## config.mk

```make
export PLATFORM = ihp-sg13g2
export DESIGN_NAME = bsg_clk_gen_monitor_pdiv
export DESIGN_NICKNAME = d
export VERILOG_FILES = /design/src/rtl/bsg_clk_gen_monitor_pdiv.sv
export SDC_FILE = /design/constraint.sdc
export NUM_CORES = 1
export LEC_CHECK = 0
export ABC_CLOCK_PERIOD_IN_PS = 1700
export BUFFER_PORTS_ARGS = -buffer_cell sg13g2_buf_2
export CAP_MARGIN = 20
export CORE_ASPECT_RATIO = 1.2
export CORE_MARGIN = 17
export CORE_UTILIZATION = 59
export CTS_BUF_LIST = sg13g2_buf_8 sg13g2_buf_16
export DETAILED_ROUTE_END_ITERATION = 8
export HOLD_SLACK_MARGIN = 0.12
export PLACE_DENSITY = 0.81
export SLEW_MARGIN = 15
export SYNTH_ARGS = -nofsm -noshare
export SYNTH_HDL_FRONTEND = slang
export SYNTH_SLANG_ARGS = --single-unit
```

## constraint.sdc

```tcl
create_clock -name clk_i -period 1.7 [get_ports clk_i]
set_input_delay 0 -clock clk_i [delete_from_list [all_inputs] [get_ports clk_i]]
set_output_delay 0 -clock clk_i [all_outputs]
set_load 0.1 [all_outputs]
```

## src/rtl/bsg_clk_gen_monitor_pdiv.sv

```systemverilog
// Programmable, glitch-free clock-monitor divider with enable/stop sequencing
// and a rising-edge counter, all in the monitored clock domain.
module bsg_clk_gen_monitor_pdiv #(
    parameter int width_p       = 16,
    parameter int default_div_p = 14,
    parameter int count_width_p = 32
) (
    input  logic                     clk_i,
    input  logic                     reset_i,
    input  logic                     en_i,
    input  logic                     div_v_i,
    input  logic [width_p-1:0]       div_i,
    output logic                     div_ready_o,
    output logic                     clk_monitor_o,
    output logic                     running_o,
    output logic [count_width_p-1:0] edge_count_o
);

    typedef enum logic [1:0] {
        IDLE     = 2'd0,
        RUN      = 2'd1,
        STOPPING = 2'd2
    } state_e;

    state_e                   state_r, state_n;
    logic [width_p-1:0]       div_r, div_n;
    logic [width_p-1:0]       pend_r;
    logic                     pend_v_r, pend_v_n;
    logic [width_p-1:0]       cnt_r, cnt_n;
    logic                     mon_r, mon_n;
    logic                     running_r;
    logic [count_width_p-1:0] edge_cnt_r;
    logic                     accept;
    logic                     boundary;

    assign accept   = div_v_i & ~pend_v_r;
    assign boundary = (cnt_r == div_r);

    always_comb begin
        state_n  = state_r;
        cnt_n    = cnt_r;
        mon_n    = mon_r;
        div_n    = div_r;
        pend_v_n = pend_v_r;

        unique case (state_r)
            IDLE: begin
                cnt_n = '0;
                mon_n = 1'b0;
                if (pend_v_r) begin
                    div_n    = pend_r;
                    pend_v_n = 1'b0;
                end
                if (en_i) state_n = RUN;
            end
            RUN: begin
                cnt_n = boundary ? '0 : cnt_r + 1'b1;
                if (boundary) begin
                    mon_n = ~mon_r;
                    if (pend_v_r) begin
                        div_n    = pend_r;
                        pend_v_n = 1'b0;
                    end
                end
                // A low half may be abandoned at once; a high half must finish.
                if (!en_i) begin
                    if (!mon_r) begin
                        state_n = IDLE;
                        cnt_n   = '0;
                        mon_n   = 1'b0;
                    end else if (boundary) begin
                        state_n = IDLE;
                    end else begin
                        state_n = STOPPING;
                    end
                end
            end
            STOPPING: begin
                cnt_n = boundary ? '0 : cnt_r + 1'b1;
                if (boundary) begin
                    mon_n   = 1'b0;
                    state_n = IDLE;
                    if (pend_v_r) begin
                        div_n    = pend_r;
                        pend_v_n = 1'b0;
                    end
                end
            end
            default: begin
                state_n = IDLE;
                cnt_n   = '0;
                mon_n   = 1'b0;
            end
        endcase

        // Accept and apply are exclusive since accept needs pend_v_r low.
        if (accept) pend_v_n = 1'b1;
    end

    always_ff @(posedge clk_i) begin
        if (reset_i) begin
            state_r    <= IDLE;
            cnt_r      <= '0;
            mon_r      <= 1'b0;
            div_r      <= width_p'(default_div_p);
            pend_r     <= '0;
            pend_v_r   <= 1'b0;
            running_r  <= 1'b0;
            edge_cnt_r <= '0;
        end else begin
            state_r   <= state_n;
            cnt_r     <= cnt_n;
            mon_r     <= mon_n;
            div_r     <= div_n;
            pend_v_r  <= pend_v_n;
            running_r <= (state_n != IDLE);
            if (accept) pend_r <= div_i;
            if (mon_n & ~mon_r) edge_cnt_r <= edge_cnt_r + 1'b1;
        end
    end

    assign div_ready_o   = ~pend_v_r;
    assign clk_monitor_o = mon_r;
    assign running_o     = running_r;
    assign edge_count_o  = edge_cnt_r;

endmodule

```

==> out/metrics.sh, run 1 <==
DETAIL_ROUTE.WIRELENGTH.METAL2_UM=9820
INITIAL_CORE_UTIL_PCT=62.0
FIN_CRIT_SH_PCT=92.8
FINAL_NET_COUNT=700
WL_PER_CELL_UM=24.3
WIRELENGTH_UM=16800
IR_WORST_VDD_uV=4880
ROUTED-WL-METAL3_UM=5770
SYNTH_SEQUENTIAL_AREA_RATIO_PCT=49.9
WORST_SLACK_PS=122
SYNTH-MAIN-FF-CELL='sg13g2_dfrbpq_1'
GATE_COUNT_AFTER_TECHNOLOGY_MAPPING=494
MAX_SLEW_MARGIN_PCT=82.9
CRIT_PATH_END_KIND='flop'
DRT_DRC_VIOLATIONS_LEFT=0
RSZ0062_AT_GRT='no'
PATH_CELLS='xor2_1 -> nor4_1 -> nand4_1 -> buf_4 -> o21ai_1 -> buf_8 -> buf_1 -> a22oi_1'
MAX_CAP_VIOL_COUNT=0
CTS_BUFFERS=17
GP_ROUTABILITY_CONGESTION=0.520
POSTSYNTHAREAPERCELL_UM2=16.9
SLOWEST_STAGE='sg13g2_dfrbpq_1'
CLOCK_SINKS=85
CTS_BUFFER_DEPTH=2
FLOORPLAN.ROWS=33
RATIO_OF_CELLS_WITH_DRIVE_ABOVE_1_IN_THE_FINAL_LAYOUT_PCT=12.9
CLOCKROOTBUFFER='sg13g2_buf_8'
NUMBER_OF_ROUTED_NETS_WITH_ANTENNA_VIOLATIONS=0
FANOUT_VIOLATIONS=1
NETLIST_AREA_MM2=0.00835
LARGEST_NET_DEGREE_AT_THE_START_OF_GLOBAL_ROUTING=17
FINALSETUPTNS_PS=0
NUM_VIAS=4004
CTS_HTREE_LEVELS=4
CRIT_PATH_START_KIND='flop'
HOLD_VIOLATIONS_FINAL=0
CLKLATENCYLATEPIN_PS=300
CRIT_TYPE='reg2reg'
GRT_FIRST_PASS_WIRELENGTH_UM=26600
COUNT_OF_INPUT_AND_OUTPUT_BUFFERS=54
FIRST_ITER_VIOLATIONS=398
CP.REQUIRED_PS=1860
FLOORPLAN.DIE_AREA_MM2=0.0234
FAILED_CHECKS='fanout limit'
PLACE_HPWL_UM=11100
P_LEAK_uW=0.258
CTS_RESIZED=0
DRT-PASS1-ITER-COUNT=5
LAYOUT-AREA-OVERHEAD-VS-SYNTH_PCT=26.8
N_FILL_CELL=526
DIE-WIDTH_UM=143
CPPEAKSTAGEDELAY_PS=230
SETUP_VIOL=0
POSTSYNTHREGISTERBITS=85
FINAL_MAX_TRAN_VIOLS=0
FINCLKSKEW_PS=6.26
WORST_SLEW_PIN_SLEW_PS=430
IO_PINS=55
ANTENNA-DIODE-COUNT=0
CTS_TREE='done'
CRITICAL_PATH_PEAK_FANOUT=8
FINALCRITICALPERIOD_PS=1580
TAPCELLCOUNT=0
GLOBAL_ROUTE_TOTAL_OVERFLOW=0
DESIGN.CORE.AREA_MM2=0.0135
CLKSLEWWORSTSETUPHOLDPATHS_PS=30
METAL4_LENGTH_UM=1140
FP.DIEH_UM=164
YOSYSUNIQUECELLTYPES=31
ROUTE.TOP_LAYER_USED='Metal5'
CELLPOWERDENSITY_mW_PER_MM2=488
HOLD_PATH_CLASS='in2reg'
OUTCOME='finished, violations left'
PLACE_WORST_SETUP_SLACK_PS=187
CLOCK.FMAX_MHz=634
GRT_UTIL_ALL_LAYERS_PCT=10.2
FIRST_GLOBAL_VIAS=3956
GRT_ANTENNA_BEFORE_REPAIR=0
CRIT_ARRIVAL_PS=1740
SYNTHESIS.YOSYS.WARNINGS=1
VIAS_PER_STD_CELL=5.81
[sequential cells by signal, summed over array words and instances (netlist names)]
name and count:
edge_count_o 32, cnt_r 16, pend_r 16, state_r 2, clk_monitor_o 1, running_o 1
div_r 16, pend_v_r 1
[metal layers]
layer / track usage, % / vias up
Metal1: - / 2029
Metal5: 0 / -
Metal2: 30.1 / 1783
Metal4: 0.235 / 3
Metal3: 12.6 / 189
[Yosys cell counts (8+ instances only)]
cell	count	area share [%]
sg13g2_mux2_1	29	6.3
sg13g2_inv_1	25	1.6
sg13g2_nor4_1	8	1.0
sg13g2_nand4_1	13	1.7
sg13g2_xor2_1	24	4.2
sg13g2_nor3_1	17	1.8
sg13g2_nand3_1	11	1.2
sg13g2_a22oi_1	13	1.7
sg13g2_a21oi_1	38	4.1
sg13g2_dfrbpq_1	85	50
sg13g2_nor2b_1	26	2.8
sg13g2_or2_1	9	0.98
sg13g2_nor2_1	49	4.3
sg13g2_buf_1	18	1.6
sg13g2_nand2_1	50	4.3
sg13g2_buf_4	8	1.4
sg13g2_o21ai_1	11	1.2
[worst max-delay path: cells and delay by family (launching register included)]
kind	cells	cell delay [ps]
compound gates	2	280
buf+inv	3	440
simple gates	2	380
xor+xnor	1	120
flops	1	230
[stage by stage]
step | hold slack (ps) | cells | cell area (um^2) | util (%) | power [uW]
4_1_cts | 235 | 689 | 10600 | 78.6 | 5140
5_1_grt | 264 | 689 | 10600 | 78.6 | 5280
3_3_place_gp | 172 | 637 | 9390 | 69.7 | 3010
2_1_floorplan | 94.0 | 578 | 8960 | - | 2960
3_5_place_dp | 179 | 637 | 9390 | 69.7 | 3020
6_report | 276 | 689 | 10600 | 78.6 | 5160
[layout make-up]
cell class	instances	area [um^2]	share of cell area, %
clock buffer	17	749	7.08
multi-input combinational	347	3650	34.4
tie	85	617	5.83
clock inverter	11	59.9	0.566
sequential	85	4160	39.3
timing repair buffer	119	1220	11.5
inverter	25	136	1.29
[power by group]
group / internal (uW) / switching (uW)
combinational: 103 / 143
sequential: 2770 / 31.1
clock: 1430 / 683
[path summary, 6_finish.rpt]
path                                             start                      to  slack, ps  depth (start not counted)
worst min-delay path                          div_i[6]  pend_r[6]$_SDFFE_PP0P_        280                          4
worst min register to register  pend_r[1]$_SDFFE_PP0P_  pend_r[1]$_SDFFE_PP0P_        300                          2
worst max-delay path               cnt_r[5]$_SDFF_PP0_   div_r[7]$_SDFFE_PP0P_        120                          8
worst max register to register     cnt_r[5]$_SDFF_PP0_   div_r[7]$_SDFFE_PP0P_        120                          8
[placed cells by master, fill, tap and decap left out, types with 8 or more instances in the layout]
master                count
sg13g2_mux2_1            29
sg13g2_a21oi_1           38
sg13g2_nand2_1           50
sg13g2_xor2_1            24
sg13g2_tiehi             85
sg13g2_or2_1              9
sg13g2_buf_2             57
sg13g2_buf_16            16
sg13g2_nand3_1           11
sg13g2_nor2b_1           26
sg13g2_nor3_1            17
sg13g2_inv_1             36
sg13g2_nor2_1            49
sg13g2_a22oi_1           13
sg13g2_dlygate4sd3_1     24
sg13g2_buf_1             35
sg13g2_dfrbpq_1          85
sg13g2_nand4_1           13
sg13g2_nor4_1             8
sg13g2_o21ai_1           11
[kinds of logic after synthesis]
group                  share of synthesized area (%)
AND/OR/NAND/NOR                                 24.6
flip-flops                                      49.9
AO/OA/AOI/OAI                                   7.32
buffers and inverters                           6.37
XOR/XNOR                                        5.39
multiplexers                                    6.30
other                                         0.0869
[timing repair]
item	4_1_cts	5_1_grt
setup buffers	0	0
setup endpoints to repair	0	0
hold endpoints to repair	32	0
hold buffers	24	0
Note: power is estimated with default switching activity, not from simulation.
==> run 2: changes to the inputs <==
PLACE_DENSITY = 0.82   (was 0.81)
==> out/metrics.sh, run 2 (synthesized netlist as in run 1, its figures left out) <==
CTS_SETUP_BUFFERS=0  # unchanged
GP_ROUTABILITY_CONGESTION=0.510  # -1.9%
FINAL_NET_COUNT=700  # unchanged
LEADING_CELL_TYPES_IN_THE_LAYOUT_FILL_AND_TAPS_EXCLUDED='85 x sg13g2_tiehi, 83 x sg13g2_dfrbpq_1, 58 x sg13g2_buf_2'
SLOWEST_STAGE='sg13g2_dfrbpq_1'
MAX_SLEW_MARGIN_PCT=82.3  # -0.55 points
P_LEAK_uW=0.257  # -0.47%
CRIT_PATH_END_KIND='flop'
CTS_BUFFER_DEPTH=2  # unchanged
GRT_MOST_USED_LAYER='Metal2'
SETUP_VIOL=0  # unchanged
METAL3_TRACK_UTILIZATION_FROM_GLOBAL_ROUTING_PCT=12.4  # -0.21 points
CRIT_PATH_START_KIND='flop'
N_FILL_CELL=528  # +0.38%
RATIO_OF_CELLS_WITH_DRIVE_ABOVE_1_IN_THE_FINAL_LAYOUT_PCT=13.2  # +0.29 points
FP.DIEH_UM=164  # unchanged
CRITICAL_PATH_PEAK_FANOUT=8  # unchanged
FIRST_ITER_VIOLATIONS=268  # -33%
RR_WORST_DEPTH=8  # unchanged
MAX_CAP_VIOL_COUNT=0  # unchanged
PLACE_HPWL_UM=10800  # -2.7%
DETAIL_ROUTE.WIRELENGTH.METAL2_UM=9100  # -7.3%
INITIAL_CORE_UTIL_PCT=62.0  # unchanged
COUNT_OF_INPUT_AND_OUTPUT_BUFFERS=54  # unchanged
WORST_HOLD_PATH.ENDPOINT='pend_r[13]$_SDFFE_PP0P_'
CTS_TREE='done'
HOLD_VIOLATIONS_FINAL=0  # unchanged
LARGEST_NET_DEGREE_AT_THE_START_OF_GLOBAL_ROUTING=17  # unchanged
LAYOUT_COMMONEST_CELL='sg13g2_tiehi'
GRT_FIRST_PASS_WIRELENGTH_UM=25100  # -5.7%
FANOUT_VIOLATIONS=1  # unchanged
WORST_SLEW_PIN_SLEW_PS=444  # +13.7 ps
NUM_VIAS=3903  # -2.5%
DRT-PASS1-ITER-COUNT=4  # -1
CRIT_ARRIVAL_PS=1730  # about the same
DRT_DRC_VIOLATIONS_LEFT=0  # unchanged
USE_METAL2_PCT=27.1  # -3.0 points
WORST_R2R_DST='edge_count_o[24]$_SDFFE_PP0P_'
NUMBER_OF_ROUTED_NETS_WITH_ANTENNA_VIOLATIONS=0  # unchanged
FINALSETUPTNS_PS=0  # unchanged
FINALCRITICALPERIOD_PS=1550  # -26.1 ps
CLOCKROOTBUFFER='sg13g2_buf_8'
GRT_USE_METAL4_PCT=0.177  # -0.059 points
TIMING.REG2REG.SETUP_SLACK_PS=150  # +30 ps
DPL.CELL_COUNT=637  # unchanged
FLOORPLAN.DIE_AREA_MM2=0.0234  # unchanged
LAYOUT.CELLS.NON_FILLER=689  # unchanged
LARGEST_REGISTER_FFS=32  # unchanged
CLOCK.FMAX_MHz=644  # +1.7%
CRITPATHMOSTFREQUENTCELL='sg13g2_buf_1'
CELLPOWERDENSITY_mW_PER_MM2=483  # -0.86%
RSZ0062_AT_GRT='no'
WORSTPATHBUFFERINVERTERCOUNT=3  # unchanged
GRT_UTIL_ALL_LAYERS_PCT=9.50  # -0.73 points
ROUTED-WL-METAL3_UM=5770  # about the same
CP.REQUIRED_PS=1880  # +20 ps
DIE-WIDTH_UM=143  # unchanged
CTS_HTREE_LEVELS=4  # unchanged
CRITICAL_PATH.TOP_DELAY_FAMILY='simple AND/OR/NAND/NOR gates'
VIAS_PER_STD_CELL=5.66  # -2.5%
TAPCELLCOUNT=0  # unchanged
FIN_HOLD_WS_PS=263  # -12.9 ps
METAL4_LENGTH_UM=575  # -49%
GRT_ANTENNA_BEFORE_REPAIR=0  # unchanged
FIN_CRIT_SH_PCT=91.3  # -1.5 points
PATH_CELLS='xor2_1 -> nor4_1 -> nand4_1 -> buf_4 -> buf_1 -> buf_1 -> nor3_1 -> mux2_1'
FINAL_MAX_TRAN_VIOLS=0  # unchanged
CPPEAKSTAGEDELAY_PS=230  # about the same
IR_WORST_VDD_uV=10300  # +110%
R2R_START='cnt_r[5]$_SDFF_PP0_'
CLKSLEWWORSTSETUPHOLDPATHS_PS=30  # about the same
FAILED_CHECKS='fanout limit'
GLOBAL_ROUTE_TOTAL_OVERFLOW=0  # unchanged
FINCLKSKEW_PS=8.75  # +2.48 ps
CLKLATENCYLATEPIN_PS=290  # about the same
IO_PINS=55  # unchanged
WL_PER_CELL_UM=22.4  # -7.8%
FLOORPLAN.ROWS=33  # unchanged
WIRELENGTH_UM=15400  # -7.8%
FIRST_GLOBAL_VIAS=3872  # -2.1%
DESIGN.CORE.AREA_MM2=0.0135  # unchanged
CLOCK_SINKS=85  # unchanged
HOLD_PATH_CLASS='in2reg'
HOLD-PATH-CELL-COUNT=4  # unchanged
OUTCOME='finished, violations left'
CTS_BUFFERS=17  # unchanged
HP-START='div_i[13]'
LAYOUT-AREA-OVERHEAD-VS-SYNTH_PCT=26.7
CRIT_TYPE='reg2reg'
ANTENNA-DIODE-COUNT=0  # unchanged
## run 2: worst max path at each step
stage / start / slack (ps) / to / cells after the start
global route: cnt_r[5]$_SDFF_PP0_ / 40 / edge_count_o[3]$_SDFFE_PP0P_ / 8
global placement: cnt_r[1]$_SDFF_PP0_ / 180 / edge_count_o[24]$_SDFFE_PP0P_ / 8
CTS: cnt_r[1]$_SDFF_PP0_ / 100 / edge_count_o[24]$_SDFFE_PP0P_ / 8
floorplan: edge_count_o[13]$_SDFFE_PP0P_ / 90 / edge_count_o[26]$_SDFFE_PP0P_ / 7
finish: cnt_r[5]$_SDFF_PP0_ / 150 / edge_count_o[24]$_SDFFE_PP0P_ / 8
detailed placement: cnt_r[1]$_SDFF_PP0_ / 150 / edge_count_o[24]$_SDFFE_PP0P_ / 8
## run 2: layer usage
metal	vias to the layer above	share of wire, %
Metal5	-	0
Metal4	0	3.7
Metal3	136	37
Metal2	1729	59
Metal1	2038	-
## run 2: worst register-to-register path: stages (launching register included)
cell and delay [ps]:
sg13g2_dfrbpq_1 230, sg13g2_xor2_1 120, sg13g2_nor4_1 170, sg13g2_nand4_1 150, sg13g2_buf_4 140, sg13g2_buf_1 160
sg13g2_buf_1 130, sg13g2_nor3_1 150, sg13g2_mux2_1 190
## run 2: metrics by stage
step / total power, uW / setup slack (ps) / utilization, % / area (um^2)
after CTS: 5120 / 103 / 78.5 / 10600
after floorplan: 2960 / 89.6 / - / 8960
after global routing: 5240 / 35.8 / 78.5 / 10600
final: 5110 / 148 / 78.5 / 10600
after detailed placement: 3010 / 147 / 69.6 / 9370
after global placement: 3000 / 177 / 69.6 / 9370
## run 2: what timing repair did
| action | CTS | global route |
|---|---|---|
| endpoints found under the setup margin | 0 | 1 |
| endpoints found under the hold margin | 29 | 0 |
| hold buffers | 24 | 0 |
| gates resized for setup | 0 | 2 |
## run 2: final cells by class
| cell class | count | area, um^2 | share of cell area [%] |
|---|---|---|---|
| multi-input combinational | 347 | 3650 | 34.5 |
| inverter | 25 | 136 | 1.29 |
| tie | 85 | 617 | 5.83 |
| clock buffer | 17 | 749 | 7.09 |
| timing repair buffer | 119 | 1200 | 11.4 |
| sequential | 85 | 4170 | 39.4 |
| clock inverter | 11 | 59.9 | 0.566 |
## run 2: report_power, final
| group | internal [uW] | switching, uW | total (uW) |
|---|---|---|---|
| clock network | 1430 | 645 | 2070 |
| logic | 101 | 137 | 239 |
| registers | 2770 | 27.6 | 2800 |
==> run 3: changes to the inputs <==
CORE_MARGIN = 20   (was 17)
GPL_ROUTABILITY_DRIVEN = 0   (was not set)
==> out/metrics.sh, run 3 (synthesized netlist as in run 1, its figures left out) <==
P_LEAK_uW=0.259  # +0.88%
LARGEST_NET_DEGREE_AT_THE_START_OF_GLOBAL_ROUTING=17  # unchanged
RSZ0062_AT_GRT='no'
SLOWEST_STAGE='sg13g2_dfrbpq_1'
CTS_HTREE_LEVELS=4  # unchanged
CRITICAL_PATH.TOP_DELAY_FAMILY='simple AND/OR/NAND/NOR gates'
GRT_UTIL_ALL_LAYERS_PCT=8.75  # -0.74 points
INITIAL_CORE_UTIL_PCT=62.0  # unchanged
FANOUT_VIOLATIONS=1  # unchanged
IO_PINS=55  # unchanged
MAX_CAP_VIOL_COUNT=0  # unchanged
CRITICAL_PATH_PEAK_FANOUT=8  # unchanged
FINAL_MAX_TRAN_VIOLS=0  # unchanged
LARGEST_REGISTER_FFS=32  # unchanged
FIRST_ITER_VIOLATIONS=242  # -9.7%
PATH_CELLS='xor2_1 -> nor4_1 -> nand4_1 -> buf_4 -> buf_1 -> buf_1 -> nor3_1 -> mux2_1'
FLOORPLAN.DIE_AREA_MM2=0.0253  # +8.0%
PLACE_WORST_SETUP_SLACK_PS=145  # -2.60 ps
POWER.TOTAL_uW=5120  # +0.13%
NUMBER_OF_ROUTED_NETS_WITH_ANTENNA_VIOLATIONS=0  # unchanged
DRT-PASS1-ITER-COUNT=5  # +1
GRT_ANTENNA_BEFORE_REPAIR=0  # unchanged
VIAS_PER_STD_CELL=5.78  # +2.0%
CPPEAKSTAGEDELAY_PS=220  # about the same
FIRST_GLOBAL_VIAS=3879  # +0.18%
CP.REQUIRED_PS=1870  # about the same
WORSTPATHBUFFERINVERTERCOUNT=3  # unchanged
SETUP_VIOL=0  # unchanged
OUTCOME='finished, violations left'
DRT_DRC_VIOLATIONS_LEFT=0  # unchanged
GRT_FIRST_PASS_WIRELENGTH_UM=24900  # -0.77%
HOLD_VIOLATIONS_FINAL=0  # unchanged
POSTLAYOUTCOREUTIL_PCT=79.0  # +0.47 points
FINAL_NET_COUNT=705  # +0.71%
DPL.CELL_COUNT=638  # +0.16%
DESIGN.CORE.AREA_MM2=0.0135  # unchanged
CLOCKROOTBUFFER='sg13g2_buf_8'
CTS_SETUP_BUFFERS=0  # unchanged
LEADING_CELL_TYPES_IN_THE_LAYOUT_FILL_AND_TAPS_EXCLUDED='85 x sg13g2_dfrbpq_1, 85 x sg13g2_tiehi, 59 x sg13g2_buf_2'
CELLPOWERDENSITY_mW_PER_MM2=481  # -0.46%
FINALCRITICALPERIOD_PS=1580  # +28.6 ps
CRIT_PATH_END_KIND='flop'
CRIT_TYPE='reg2reg'
RATIO_OF_CELLS_WITH_DRIVE_ABOVE_1_IN_THE_FINAL_LAYOUT_PCT=12.8  # -0.38 points
WORST_SLEW_PIN_SLEW_PS=377  # -66.8 ps
CRIT_ARRIVAL_PS=1750  # +20 ps
FIN_CRIT_SH_PCT=93.0  # +1.7 points
WORST_SLACK_PS=120  # -28.6 ps
WIRELENGTH_UM=15800  # +2.5%
FP.DIEH_UM=170  # +3.7%
CLOCK_SINKS=85  # unchanged
PLACE_HPWL_UM=11100  # +2.8%
CLKSLEWWORSTSETUPHOLDPATHS_PS=30  # about the same
LAYOUT.CELLS.NON_FILLER=694  # +0.73%
CRITPATHMOSTFREQUENTCELL='sg13g2_buf_1'
CTS_BUFFERS=17  # unchanged
COUNT_OF_INPUT_AND_OUTPUT_BUFFERS=54  # unchanged
FAILED_CHECKS='fanout limit'
CTS_BUFFER_DEPTH=2  # unchanged
GLOBAL_ROUTE_TOTAL_OVERFLOW=0  # unchanged
FLOORPLAN.ROWS=33  # unchanged
DIE-WIDTH_UM=149  # +4.2%
CTS_TREE='done'
FINALSETUPTNS_PS=0  # unchanged
HOLD_PATH_CLASS='in2reg'
MAX_SLEW_MARGIN_PCT=85.0  # +2.7 points
FINCLKSKEW_PS=4.57  # -4.17 ps
CRIT_PATH_START_KIND='flop'
CLOCK.FMAX_MHz=633  # -1.8%
CLKLATENCYLATEPIN_PS=290  # about the same
ANTENNA-DIODE-COUNT=0  # unchanged
IR_WORST_VDD_uV=5790  # -44%
LAYOUT-AREA-OVERHEAD-VS-SYNTH_PCT=27.5
NUM_VIAS=4010  # +2.7%
WL_PER_CELL_UM=22.8  # +1.7%
TAPCELLCOUNT=0  # unchanged
[run 3: tightest hold or removal path: stages]
cell and delay [ps]:
sg13g2_dlygate4sd3_1 370, sg13g2_buf_2 80, sg13g2_nand2_1 30, sg13g2_a21oi_1 50
[run 3: per-layer routing]
metal / global-route usage (%) / wire length (um) / up-vias
Metal3: 11.3 / 5960 / 196
Metal5: 0 / 16 / -
Metal2: 24.3 / 8600 / 1776
Metal1: - / - / 2036
Metal4: 1.27 / 1250 / 2
[run 3: final timing paths]
check,from,to,slack [ps],depth (start not counted)
setup reg to reg,cnt_r[1]$_SDFF_PP0_,edge_count_o[24]$_SDFFE_PP0P_,120,8
setup / recovery,cnt_r[1]$_SDFF_PP0_,edge_count_o[24]$_SDFFE_PP0P_,120,8
hold reg to reg,pend_r[12]$_SDFFE_PP0P_,pend_r[12]$_SDFFE_PP0P_,300,2
hold / removal,div_i[7],pend_r[7]$_SDFFE_PP0P_,280,4
[run 3: final cells by class]
type	count	area (um^2)
sequential	85	4160
multi-input combinational	347	3650
fill	501	2830
timing repair buffer	124	1270
clock buffer	17	749
tie	85	617
inverter	25	136
clock inverter	11	59.9
[run 3: through the flow]
| stage | hold slack [ps] | instance area, um^2 |
|---|---|---|
| after detailed placement | 176 | 9370 |
| final | 278 | 10600 |
| after global routing | 276 | 10600 |
| after global placement | 171 | 9370 |
| after floorplan | 94.0 | 8960 |
| after CTS | 247 | 10600 |
[run 3: repair_timing]
action                    CTS  global route
hold endpoints to repair   32             0
gates resized for setup     0             0
hold buffers               28             0
[run 3: where the power goes]
group,internal (uW),switching [uW]
clock,1430,646
combinational,107,139
sequential,2770,26.6
total,4310,811
